<file path="src/rtl/mem_stage_lsu.sv">
// mem_stage_lsu: memory-stage load/store unit driving a variable-latency data bus,
// with byte-enabled stores, sign/zero-extended loads and misaligned/illegal access flagging.
module mem_stage_lsu #(
    parameter int ADDR_WIDTH = 32,
    parameter int DATA_WIDTH = 32
) (
    input  logic                  clk_i,
    input  logic                  rst_ni,
    input  logic                  MemReadM_i,
    input  logic                  MemWriteM_i,
    input  logic [2:0]            funct3M_i,
    input  logic [ADDR_WIDTH-1:0] ALUResultM_i,
    input  logic [DATA_WIDTH-1:0] WriteDataM_i,
    output logic [DATA_WIDTH-1:0] ReadDataM_o,
    output logic                  StallM_o,
    output logic                  MisalignM_o,
    output logic                  mem_req_o,
    output logic                  mem_we_o,
    output logic [ADDR_WIDTH-1:0] mem_addr_o,
    output logic [DATA_WIDTH-1:0] mem_wdata_o,
    output logic [3:0]            mem_be_o,
    input  logic                  mem_gnt_i,
    input  logic                  mem_rvalid_i,
    input  logic [DATA_WIDTH-1:0] mem_rdata_i
);
    typedef enum logic [1:0] {IDLE, REQ, WAIT_R, DONE} state_t;
    state_t r_state, w_next;
    logic                  w_start, w_store, w_legal_f3, w_misal, w_bad, w_go;
    logic [DATA_WIDTH-1:0] w_wdata, w_shift, w_load;
    logic [3:0]            w_be;
    logic [ADDR_WIDTH-1:0] r_addr;
    logic [1:0]            r_off;
    logic [2:0]            r_f3;
    logic                  r_we;
    logic [DATA_WIDTH-1:0] r_wdata, r_rdata;
    logic [3:0]            r_be;

    // A simultaneous read and write is handled as a store.
    assign w_start    = MemReadM_i | MemWriteM_i;
    assign w_store    = MemWriteM_i;
    assign w_legal_f3 = w_store ? (funct3M_i inside {3'b000, 3'b001, 3'b010})
                                : (funct3M_i inside {3'b000, 3'b001, 3'b010, 3'b100, 3'b101});
    assign w_misal    = (funct3M_i[1:0] == 2'b01 && ALUResultM_i[0]) ||
                        (funct3M_i[1:0] == 2'b10 && ALUResultM_i[1:0] != 2'b00);
    assign w_bad      = w_start & (~w_legal_f3 | w_misal);
    assign w_go       = w_start & ~w_bad;

    assign w_wdata = funct3M_i[1:0] == 2'b00 ? {4{WriteDataM_i[7:0]}} :
                     funct3M_i[1:0] == 2'b01 ? {2{WriteDataM_i[15:0]}} : WriteDataM_i;
    assign w_be    = funct3M_i[1:0] == 2'b00 ? 4'b0001 << ALUResultM_i[1:0] :
                     funct3M_i[1:0] == 2'b01 ? 4'b0011 << ALUResultM_i[1:0] : 4'b1111;

    assign w_shift = mem_rdata_i >> {r_off, 3'b000};
    assign w_load  = r_f3 == 3'b000 ? {{24{w_shift[7]}}, w_shift[7:0]} :
                     r_f3 == 3'b001 ? {{16{w_shift[15]}}, w_shift[15:0]} :
                     r_f3 == 3'b100 ? {24'b0, w_shift[7:0]} :
                     r_f3 == 3'b101 ? {16'b0, w_shift[15:0]} : w_shift;

    always_ff @(posedge clk_i or negedge rst_ni) begin
        if (!rst_ni) r_state <= IDLE;
        else         r_state <= w_next;
    end

    always_comb begin
        w_next = r_state;
        case (r_state)
            IDLE:    w_next = w_go ? REQ : IDLE;
            REQ:     w_next = mem_gnt_i ? (r_we ? DONE : WAIT_R) : REQ;
            WAIT_R:  w_next = mem_rvalid_i ? DONE : WAIT_R;
            default: w_next = IDLE;
        endcase
    end

    always_comb begin
        mem_req_o   = r_state == REQ;
        StallM_o    = (r_state == IDLE && w_go) || r_state == REQ || r_state == WAIT_R;
        MisalignM_o = rst_ni && r_state == IDLE && w_bad;
    end

    always_ff @(posedge clk_i or negedge rst_ni) begin
        if (!rst_ni) begin
            r_addr  <= '0;
            r_off   <= '0;
            r_f3    <= '0;
            r_we    <= 1'b0;
            r_wdata <= '0;
            r_be    <= '0;
            r_rdata <= '0;
        end else begin
            if (r_state == IDLE && w_go) begin
                r_addr  <= {ALUResultM_i[ADDR_WIDTH-1:2], 2'b00};
                r_off   <= ALUResultM_i[1:0];
                r_f3    <= funct3M_i;
                r_we    <= w_store;
                r_wdata <= w_wdata;
                r_be    <= w_be;
            end
            if (r_state == WAIT_R && mem_rvalid_i) r_rdata <= w_load;
        end
    end

    assign mem_we_o    = r_we;
    assign mem_addr_o  = r_addr;
    assign mem_wdata_o = r_wdata;
    assign mem_be_o    = r_be;
    assign ReadDataM_o = r_rdata;
endmodule

</file>
<file path="config.mk">
export PLATFORM = ihp-sg13g2
export DESIGN_NAME = mem_stage_lsu
export DESIGN_NICKNAME = d
export VERILOG_FILES = /design/src/rtl/mem_stage_lsu.sv
export SDC_FILE = /design/constraint.sdc
export NUM_CORES = 1
export LEC_CHECK = 0
export BUFFER_PORTS_ARGS = -buffer_cell sg13g2_buf_4
export CAP_MARGIN = 5
export CORE_AREA = 20 20 195 198
export CTS_CLUSTER_SIZE = 8
export DETAILED_ROUTE_END_ITERATION = 16
export DIE_AREA = 0 0 215 218
export PLACE_DENSITY = 0.61
export SYNTH_ARGS = -nofsm -noshare
export SYNTH_HDL_FRONTEND = slang
export SYNTH_SLANG_ARGS = --single-unit
export TNS_END_PERCENT = 100
</file>
<file path="constraint.sdc">
create_clock -name clk_i -period 1.2 [get_ports clk_i]
set_input_delay 0.06 -clock clk_i [delete_from_list [all_inputs] [get_ports clk_i]]
set_output_delay 0.06 -clock clk_i [all_outputs]
set_load 0.05 [all_outputs]
</file>
# == Yosys cells after proc, flatten, opt, wreduce, memory -nomap -nowiden ==
# Cells that the tools add are included.
# classes
eq_ne,11
shifts,3
mux,14
n_bitwise,6
reduce_logical,16
# op_table
operator,count
$mux W32,6
$shr A32 B5 Y32,1
$eq A3 B3 Y1 const B,4
$mux W4,2
$eq A3 B1 Y1 const B,2
$logic_and A1 B1 Y1,6
$logic_not A3 Y1,2
$pmux W2 S3,1
$reduce_bool A5 Y1,1
$eq A2 B1 Y1 const B,2
$eq A2 B2 Y1 const B,2
$logic_not A2 Y1,2
$mux W1,4
$shl A1 B2 Y4 const A,1
$shl A2 B2 Y4 const A,1
$eq A3 B2 Y1 const B,1
$logic_or A1 B1 Y1,3
$reduce_bool A3 Y1,1
$and A1 B1 Y1,2
$mux W2,1
$not A1 Y1,2
$or A1 B1 Y1,2
$reduce_bool A2 Y1,1
# word_totals
regBits,106
in_bits,105
output_inout_bits,104
elab_cells,58

# == Longest topological paths before layout ==
# Gate-level depths: netlist (run 1).
# logic_depth
ltp_word,11
mapped_depth,7

# == Least setup slack after synthesis (run 1) ==
# No wires, ideal clock.
# synth_path
path_type,flip-flop to flip-flop
from,register r_off[0]
to,register r_rdata[24] (netlist: ReadDataM_o[24])
setup_time_ns,0.124
arrival_time_ns,0.913
t_required_ns,1.076
setup_slack_ns,0.163
stages_incl_launch_ff,8
cell_sequence,dfrbpq_1 buf_16 mux4_1 a21o_1 buf_8 buf_16 o21ai_1 o21ai_1
# synth_between
elab_chain_cells,5
# synth_rtl
element,line,text
start: declaration,32,logic [1:0] r_off;
start signal: assignment,92,r_off <= ALUResultM_i[1:0];
$shr A32 B5 Y32 *,53,"assign w_shift = mem_rdata_i >> {r_off, 3'b000};"
$mux W32,57,"r_f3 == 3'b101 ? {16'b0, w_shift[15:0]} : w_shift;"
$mux W32,56,"r_f3 == 3'b100 ? {24'b0, w_shift[7:0]} :"
$mux W32,55,"r_f3 == 3'b001 ? {{16{w_shift[15]}}, w_shift[15:0]} :"
$mux W32 *,54,"assign w_load = r_f3 == 3'b000 ? {{24{w_shift[7]}}, w_shift[7:0]} :"
end signal: assignment,98,if (r_state == WAIT_R && mem_rvalid_i) r_rdata <= w_load;
end: declaration,35,"logic [DATA_WIDTH-1:0] r_wdata, r_rdata;"
# Mark *: on every way between the ends. The rest lies on a longest branch, timed or not.
# A chain may end at the register's enable or synchronous reset.

# == Final worst setup path (run 1) ==
# layout_path
from,input ALUResultM_i[1]
to,output StallM_o
# layout_between
elab_chain_cells,10
# layout_rtl
element,line,text
start: declaration,12,"input logic [ADDR_WIDTH-1:0] ALUResultM_i,"
$reduce_bool A2 Y1,44,(funct3M_i[1:0] == 2'b10 && ALUResultM_i[1:0] != 2'b00);
$logic_and A1 B1 Y1,44,
$logic_or A1 B1 Y1,43,assign w_misal = (funct3M_i[1:0] == 2'b01 && ALUResultM_i[0]) ||
$or A1 B1 Y1,45,assign w_bad = w_start & (~w_legal_f3 | w_misal);
$and A1 B1 Y1,45,
$not A1 Y1,46,assign w_go = w_start & ~w_bad;
$and A1 B1 Y1,46,
$logic_and A1 B1 Y1,76,StallM_o = (r_state == IDLE && w_go) || r_state == REQ || r_state == WAIT_R;
$logic_or A1 B1 Y1 (2 in series),76,
end: declaration,15,"output logic StallM_o,"
# No other way between the ends.

==> results.md, run 1 <==
- CTS tree: built
- DRC Markers: 0
- IO buf count: around 200
- GR Overflow Total: 0
- Hold crit path type: input pin to register
- Worst path depth: 8
- Cell Area, Synth: 9633 um2
- Well Taps: 0
- Max Root-Sink Buffers: 2
- Minimum clock period: 1181 ps
- Final total power: 0.01929 W
- Static leakage: 1140 nW
- Initial antenna violation count: 0
- Setup Skew: 4.282 ps
- Ports: 209
- CTS root buffer: buf_8
- Max_cap viols: 0
- FP Rows: 46
- Cell Chain, Critical Path: dlygate4sd3_1 -> buf_4 -> nor2_1 -> a22oi_1 -> nor2b_2 -> buf_4 -> or3_1 -> buf_4
- Internal power: 0.01273 W
- Hold depth: 3
- CP dominant cell by count: buf_4
- Max-fanout violation count: 1
- Largest cells by area after synthesis: dfrbpq_1 (54%), mux2_1 (21%), o21ai_1 (6.3%), a22oi_1 (3.7%), buf_8 (2.4%)
- Crit Path Max Fanout: 7
- Yosys warnings: 1
- Level count of the clock H-tree: 4
- Final setup fails: 0
- Global-route wire length before repair: 37.75 mm
- Slowest cell delay on critical path: 370 ps
- Die area: about 47000 um2
- Setup ws final: 18.61 ps
- Sequential fraction of the synthesis area: approximately 54%
- Most frequent cells in the layout: buf_4 (213), mux2_1 (113), dfrbpq_1 (106)
- Count of cell types in the netlist: 29
- Global Route Usage Sum: 7.290%
- Critical path type: input pin to output port
- Finished Layout Cells: 771
- Vias: 4489
- Combinational share of power: between 40% and 50%
- Total wire length: 25.86 mm
- RSZ-0062 raised after global routing: yes
- Placer Congestion: a little over 0.6
- Crit start category: input pin
- Routed Antenna Nets: 0
- Commonest non-fill, non-tap cell in the layout: buf_4
- NetSw: 0.006553 W
- Detailed Route Iter0 Violations: 190
- Worst vdd ir: 0.01327 V
- Cells on worst reg2reg path: 6
- Core area: ~30000 um2
- Vias in the first global route: 4983
- Synthesized flop and latch total: ~110
- Cell family with most CP delay: buffers and inverters
- Inserted Clock Buffers: 17
- Share of layout cells above drive strength 1: 33.85%
- Worst skew pair latency: ~300 ps
- Status: finished with violations
- Synth Instances: 454
- Die Ht: 218 um
- Slew margin rel.: 87.56%
- Util after Layout: 47.56%
- Initial Util: 31.71%
- Routed WL per cell: 33.54 um
- Layout Nets: 872
- Pin count of the biggest net entering global routing: 17
- Clock power share: 15.8%
- Area share of the largest cell type after synthesis: 53.92%
- CP Data Arrival Time: 1120 ps
- Worst EP required: 1140 ps
- Sink Count: ~110
- Antenna fix cells: 0
- Switching Share: 33.98%
- Violated checks: fanout limit
- Worst Tran Pin Value: 311.8 ps
- DP Wirelength: 21.11 mm
- Reg power frac: approximately two fifths
- Mean Syn Cell Area: approximately 21 um2
- Post-synth top area cell: dfrbpq_1
- Buf/Inv on CP: 4
- Die W: 215 um
- Setup Slack @ Placement: 28.26 ps
- First-pass detailed-route iteration total: 4
- CP Capture Type: output port
- DP Cell Count: roughly 700
- Vias per cell: 5.822
- Layout area overhead: 49.99%
- Peak Freq: 0.8465 GHz
- Slew Limit Fails: 0
- Clock transition at path regs: 30 ps
- Final worst-path cycle share: a little over nine tenths
- PD cells: 1335 nW/um2
- Fin. Hold Viols: 0
- Max stage delay cell, worst path: dlygate4sd3_1
-- sequential cells by signal (all words and copies together), names as in the netlist --
name	flops
mem_wdata_o	32
r_state	2
r_f3	3
mem_we_o	1
mem_be_o	4
ReadDataM_o	32
r_off	2
mem_addr_o	30
-- power by group through the flow --
stage / Sequential, W / Clock (W) / Combinational (W)
finish: 0.00789 / 0.00305 / 0.00835
global route: 0.00805 / 0.00325 / 0.00881
CTS: 0.00792 / 0.00312 / 0.00836
detailed placement: 0.00791 / 0 / 0.00827
global placement: 0.00792 / 0 / 0.00817
floorplan: 0.0102 / 0 / 0.00281
-- cells in the mapped netlist --
cell and instances:
nor3_2 1, and3_1 1, buf_4 2, nor2b_1 19, buf_16 2, a21o_1 2
inv_2 1, a22oi_1 33, nor3_1 2, o21ai_1 67, dfrbpq_1 106, mux4_1 1
buf_1 11, nand2b_1 4, nor2b_2 1, nand2_1 15, nor2_2 1, and2_1 2
or2_1 9, or3_1 1, inv_1 12, a21oi_1 18, nor2_1 4, nand3b_1 1
a21oi_2 2, buf_8 10, mux2_1 113, buf_2 12, tielo 1
-- timing repair --
action / in CTS / in global routing
endpoints found under the hold margin: 51 / 0
setup endpoints to repair: 1 / 21
gates resized for setup: 2 / 7
setup buffers: 1 / 0
cloned: 0 / 0
hold buffers: 51 / 0
-- layout make-up --
type,instances,area (um2)
clock buffer,17,749.3
clock inverter,6,32.66
fill,1689,15930
inverter,13,72.58
multi-input combinational,297,3823
sequential,106,5193
tie,2,14.52
timing repair buffer,330,4563
-- worst reg2reg max path: cells and delay by family (launching register included) --
| family | cells | stage delay [ps] |
|---|---|---|
| buffers and inverters | 3 | 390 |
| and+or+nand+nor | 2 | 250 |
| DFF | 1 | 200 |
| muxes | 1 | 190 |
-- path summary, 6_finish.rpt --
check | from | endpoint | slack, ps
max | ALUResultM_i[1] | StallM_o | 20
min | mem_rdata_i[29] | ReadDataM_o[29] | 8
max reg2reg | r_state[0] | mem_wdata_o[24] | 60
min reg2reg | ReadDataM_o[8] | ReadDataM_o[8] | 310
max in group asynchronous | rst_ni | mem_wdata_o[26] | 730
min in group asynchronous | rst_ni | mem_be_o[2] | 80
-- per-stage QoR --
stage | hold slack, ps | setup TNS, ps | instance area, um2
finish | 7.806 | 0 | 14450
global route | 2.962 | -46.30 | 14450
floorplan | 157.0 | 0 | 9640
global placement | 255.4 | 0 | 12780
detailed placement | 258.0 | 0 | 12780
CTS | 0.6655 | 0 | 14410
-- metal layers --
metal | routed length [um] | GRT usage, % | vias up | part of all wire (%)
Metal3 | 11870 | 12.12 | 56 | 46
Metal1 | - | - | 2339 | -
Metal4 | 564 | 0.2140 | 0 | 2.2
Metal2 | 13420 | 17.32 | 2094 | 52
Metal5 | 0 | 0 | - | 0
-- cell families (layout without fill, tap and decap cells) --
family,after synthesis,count (layout),synth area share [%]
AO/OA/AOI/OAI,122,122,12.29
buffers and inverters,50,366,6.405
flip-flops,106,106,53.92
multiplexers,114,114,21.68
other,1,2,0.07535
AND/OR/NAND/NOR,61,61,5.633
Note: power is estimated with default switching activity, not from simulation.
==> run 2: changes to the inputs <==
- PLACE_DENSITY: 0.61 -> 0.52
==> run 2 against run 1 <==
Against the previous run: the flow still finishes with violations (fanout limit); sequential power about the same; critical path depth stayed put; sequential cell count unchanged; die area unchanged; clock power is essentially flat; final area down 0.16%; register-to-register slack about the same; clock-buffer cell count stayed put; critical endpoint unchanged; largest power group unchanged.
==> results.md, run 2 (same netlist as run 1, synthesis figures left out) <==
- Setup ws final: 29.02 ps (+10.42 ps)
- Global Route Usage Sum: 7.269% (-0.021 points)
- Worst r2r dst: mem_wdata_o[27]
- Detailed Route Iter0 Violations: 155 (-18%)
- Max_cap viols: 0 (unchanged)
- Antenna fix cells: 0 (unchanged)
- Hold depth: 4 (+1)
- Final worst-path cycle share: 97.58% (-0.87 points)
- Status: finished with violations
- Placement Cell Area: 12730 um2 (-0.40%)
- DRC Markers: 0 (unchanged)
- Final instance area: 14420 um2 (-0.16%)
- Level count of the clock H-tree: 4 (unchanged)
- Clock transition at path regs: 30 ps (about the same)
- Final total power: 0.01922 W (-0.35%)
- Min-Delay Startpoint: WriteDataM_i[27]
- Placer Congestion: 0.5987 (-2.5%)
- Critical path type: input pin to output port
- Violated checks: fanout limit
- DP Cell Count: 690 (-0.86%)
- Layout Nets: 870 (-0.23%)
- RSZ-0062 raised after global routing: yes
- CP Capture Type: output port
- Vias in the first global route: 5008 (+0.50%)
- Well Taps: 0 (unchanged)
- Hold endpoint: mem_wdata_o[27]
- FF-to-FF setup slack: 70 ps (about the same)
- Routed WL per cell: 33.24 um (-0.89%)
- Minimum clock period: 1171 ps (-10.42 ps)
- Pin count of the biggest net entering global routing: 17 (unchanged)
- CTS root buffer: buf_8
- Vias per cell: 5.791 (-0.54%)
- Initial antenna violation count: 0 (unchanged)
- Die area: 46870 um2 (unchanged)
- Routed Antenna Nets: 0 (unchanged)
- Finished Layout Cells: 769 (-0.26%)
- Inserted Clock Buffers: 17 (unchanged)
- First-pass detailed-route iteration total: 4 (unchanged)
- IO buf count: 206 (unchanged)
- Worst skew pair latency: 300 ps (about the same)
- GR Overflow Total: 0 (unchanged)
- Sink Count: 106 (unchanged)
- Reg2reg start: r_state[1]
- Vias: 4453 (-0.80%)
- FP Rows: 46 (unchanged)
- Fin. Hold Viols: 0 (unchanged)
- Global-route wire length before repair: 37.54 mm (-0.55%)
- Peak Freq: 0.8540 GHz (+0.89%)
- Share of layout cells above drive strength 1: 33.81% (-0.042 points)
- Hold crit path type: input pin to register
- Die W: 215 um (unchanged)
- Core area: 30380 um2 (unchanged)
- Hold WS: 44.21 ps (+36.40 ps)
- Slew margin rel.: 90.23% (+2.7 points)
- Max Root-Sink Buffers: 2 (unchanged)
- PD cells: 1332 nW/um2 (-0.19%)
- DP Wirelength: 20.96 mm (-0.73%)
- Commonest non-fill, non-tap cell in the layout: buf_4
- Setup Skew: 2.398 ps (-1.884 ps)
- Final setup fails: 0 (unchanged)
- Fill cell count: 1731 (+2.5%)
- Die Ht: 218 um (unchanged)
- Max-fanout violation count: 1 (unchanged)
- Crit Path Max Fanout: 7 (unchanged)
- Total wire length: 25.56 mm (-1.1%)
- Worst EP required: 1140 ps (about the same)
- Setup Slack @ Placement: 46.91 ps (+18.65 ps)
- Worst Setup SP: ALUResultM_i[1]
- Crit start category: input pin
- Ports: 209 (unchanged)
- Layout area overhead: 49.75%
- Most frequent cells in the layout: buf_4 (212), mux2_1 (113), dfrbpq_1 (106)
- CP Data Arrival Time: 1110 ps (about the same)
- Static leakage: 1133 nW (-0.66%)
- Cells on worst reg2reg path: 6 (unchanged)
- Initial Util: 31.71% (unchanged)
- Worst Tran Pin Value: 245.0 ps (-66.85 ps)
- CTS tree: built
- Slew Limit Fails: 0 (unchanged)
- Worst vdd ir: 0.01820 V (+37%)
## run 2: cell types whose count changed in the layout (fill, tap and decap cells not counted)
cell,previous run,this run
buf_2,16,18
buf_8,9,7
dlygate4sd3_1,51,54
buf_4,213,212
buf_1,42,38
## run 2: report_power, final
part           switching (W)  total (W)  internal (W)
registers           0.000785    0.00789       0.00710
clock network        0.00105    0.00306       0.00201
logic                0.00473    0.00827       0.00354
total                0.00656     0.0192        0.0127
## run 2: timing repair
item	in CTS	in global routing
gates cloned	0	0
resized for setup	1	5
hold buffers	53	1
pin swaps	0	1
endpoints found under the hold margin	55	1
setup buffers	1	1
setup endpoints to repair	1	53
## run 2: critical path: stages
cell and delay, ps:
dlygate4sd3_1 360, buf_4 120, nor2_1 40, a22oi_1 110, nor2b_2 60, buf_2 90, or3_1 150, buf_4 120
## run 2: layout make-up
cell class / count / area (um2) / area share (%)
timing repair buffer: 328 / 4540 / 31.47
tie: 2 / 14.52 / 0.1006
multi-input combinational: 297 / 3823 / 26.50
sequential: 106 / 5193 / 36.00
clock buffer: 17 / 749.3 / 5.195
clock inverter: 6 / 32.66 / 0.2264
inverter: 13 / 72.58 / 0.5031
## run 2: metrics by stage
| stage | utilization (%) | TNS (ps) |
|---|---|---|
| after floorplan | - | 0 |
| after global placement | 41.89 | 0 |
| after detailed placement | 41.89 | 0 |
| after CTS | 47.34 | 0 |
| after global routing | 47.48 | -22.43 |
| final | 47.48 | 0 |
## run 2: per-layer routing
metal	vias up	GRT usage [%]	wire length (um)
Metal2	2068	16.45	12550
Metal4	2	0.2047	361
Metal5	-	0	9
Metal1	2328	-	-
Metal3	55	12.74	12640
## run 2: worst max path at each step
stage / end / slack, ps
2_1_floorplan: ReadDataM_o[24] / 160
3_3_place_gp: mem_addr_o[12] / 80
3_5_place_dp: mem_addr_o[20] / 50
4_1_cts: StallM_o / 0.3
5_1_grt: StallM_o / -20
6_report: StallM_o / 30
==> run 3: changes to the inputs <==
- GPL_TIMING_DRIVEN: default -> 0
==> run 3 against run 2 <==
Against the previous run: the run ends with fanout limit, setup timing unresolved; highest routed layer is now Metal4; setup slack got worse by 44 ps; final area increased by 3.8%; non-clock buffer count increased by 29; fmax decreased by 3.7%.
==> results.md, run 3 (same netlist as run 1, synthesis figures left out) <==
- Min-Delay Startpoint: WriteDataM_i[26]
- Global-route wire length before repair: 41.24 mm (+9.9%)
- CP Capture Type: register
- Final worst-path cycle share: 101.3% (+3.7 points)
- Initial Util: 31.71% (unchanged)
- Reg2reg start: r_off[1]
- Antenna fix cells: 0 (unchanged)
- CP Data Arrival Time: 1390 ps (+280 ps)
- Slew margin rel.: 84.66% (-5.6 points)
- Level count of the clock H-tree: 4 (unchanged)
- Finished Layout Cells: 798 (+3.8%)
- Minimum clock period: 1215 ps (+44.48 ps)
- FF-to-FF setup slack: -20 ps (-90 ps)
- DRC Markers: 0 (unchanged)
- Vias per cell: 5.777 (-0.24%)
- Placer Congestion: 0.6067 (+1.3%)
- PD cells: 1329 nW/um2 (-0.23%)
- Setup Skew: 3.955 ps (+1.557 ps)
- Core area: 30380 um2 (unchanged)
- RSZ-0062 raised after global routing: yes
- Layout Nets: 899 (+3.3%)
- Worst r2r dst: ReadDataM_o[24]
- Inserted Clock Buffers: 17 (unchanged)
- First-pass detailed-route iteration total: 4 (unchanged)
- IO buf count: 204 (-0.97%)
- CTS tree: built
- Routed WL per cell: 35.72 um (+7.5%)
- Most frequent cells in the layout: buf_4 (210), mux2_1 (113), dfrbpq_1 (103)
- Routed Antenna Nets: 0 (unchanged)
- Die area: 46870 um2 (unchanged)
- Worst EP required: 1380 ps (+240 ps)
- Worst skew pair latency: 300 ps (about the same)
- Hold crit path type: input pin to register
- Cells on worst reg2reg path: 9 (+3)
- Fill cell count: 1676 (-3.2%)
- FP Rows: 46 (unchanged)
- Sink Count: 106 (unchanged)
- Max-fanout violation count: 1 (unchanged)
- Commonest non-fill, non-tap cell in the layout: buf_4
- Hold depth: 4 (unchanged)
- Pin count of the biggest net entering global routing: 17 (unchanged)
- Initial antenna violation count: 0 (unchanged)
- Crit Path Max Fanout: 8 (+1)
- Hold endpoint: mem_wdata_o[26]
- Well Taps: 0 (unchanged)
- DP Wirelength: 22.80 mm (+8.8%)
- Violated checks: fanout limit, setup timing
- Setup ws final: -15.46 ps (-44.48 ps)
- Status: finished with violations
- Max_cap viols: 0 (unchanged)
- Clock transition at path regs: 30 ps (about the same)
- Final total power: 0.01991 W (+3.6%)
- Worst vdd ir: 0.02524 V (+39%)
- Ports: 209 (unchanged)
- Vias in the first global route: 5208 (+4.0%)
- Die W: 215 um (unchanged)
- Detailed Route Iter0 Violations: 176 (+14%)
- Layout area overhead: 55.49%
- Die Ht: 218 um (unchanged)
- CTS root buffer: buf_8
- Global Route Usage Sum: 8.155% (+0.89 points)
- Fin. Hold Viols: 0 (unchanged)
- Share of layout cells above drive strength 1: 35.34% (+1.5 points)
- Max Root-Sink Buffers: 2 (unchanged)
- Critical path type: register to register
- Crit start category: register
- DP Cell Count: 705 (+2.2%)
- Worst Tran Pin Value: 384.6 ps (+139.6 ps)
- Worst Setup SP: r_off[1]
- Fin Setup TNS: -27.22 ps (-27.22 ps)
- Slew Limit Fails: 0 (unchanged)
- Total wire length: 28.51 mm (+12%)
- Vias: 4610 (+3.5%)
- Static leakage: 1118 nW (-1.3%)
- Final setup fails: 3 (+3)
- GR Overflow Total: 0 (unchanged)
- Peak Freq: 0.8227 GHz (-3.7%)
run 3: per-layer routing:
layer | routed length [um] | track usage, % | vias up
Metal1 | - | - | 2393
Metal2 | 14690 | 19.34 | 2152
Metal3 | 13430 | 13.78 | 65
Metal4 | 386 | 0 | 0
Metal5 | 0 | 0 | -
run 3: worst max-delay path, stage by stage (launching register included):
cell and delay, ps:
dfrbpq_1 190, buf_8 80, buf_8 80, mux2_1 170, mux2_1 150, buf_8 90, buf_8 70, buf_8 80
a22oi_1 110, o21ai_1 90
run 3: layout make-up:
class / count / area (um2) / share of cell area, %
Clock buffer: 17 / 749.3 / 5.003
Inverter: 13 / 72.58 / 0.4846
Sequential cell: 106 / 5198 / 34.71
Multi-Input combinational cell: 297 / 3823 / 25.52
Buffer: 36 / 531.6 / 3.549
Tie cell: 2 / 14.52 / 0.09691
Timing Repair Buffer: 321 / 4556 / 30.42
Clock inverter: 6 / 32.66 / 0.2180
run 3: worst max path at each step:
stage,to,cells after the start
after floorplan,ReadDataM_o[24],7
after global placement,MisalignM_o,3
after detailed placement,mem_addr_o[22],10
after CTS,StallM_o,8
after global routing,StallM_o,7
final,ReadDataM_o[24],9
run 3: report_power, final:
part | internal, W | total (W) | switching (W)
sequential | 0.00711 | 0.00786 | 0.000751
clock | 0.00201 | 0.00308 | 0.00106
combinational | 0.00399 | 0.00897 | 0.00498
total | 0.0131 | 0.0199 | 0.00679
run 3: metrics by stage:
step	cell area (um2)	hold slack, ps	utilization [%]	worst slack (ps)
after floorplan	9640	157.0	-	163.5
after global placement	12600	253.7	41.48	21.79
after detailed placement	12930	255.5	42.58	-610.4
after CTS	14830	21.81	48.80	-97.53
after global routing	14980	22.69	49.30	-97.52
final	14980	39.36	49.30	-15.46
run 3: what timing repair did:
action                     in CTS  in global routing
hold buffers                   51                  0
hold endpoints to repair       52                  0
setup endpoints to repair     100                 85
pin swaps                       5                  5
setup buffers                  10                 11
resized for setup              38                 23
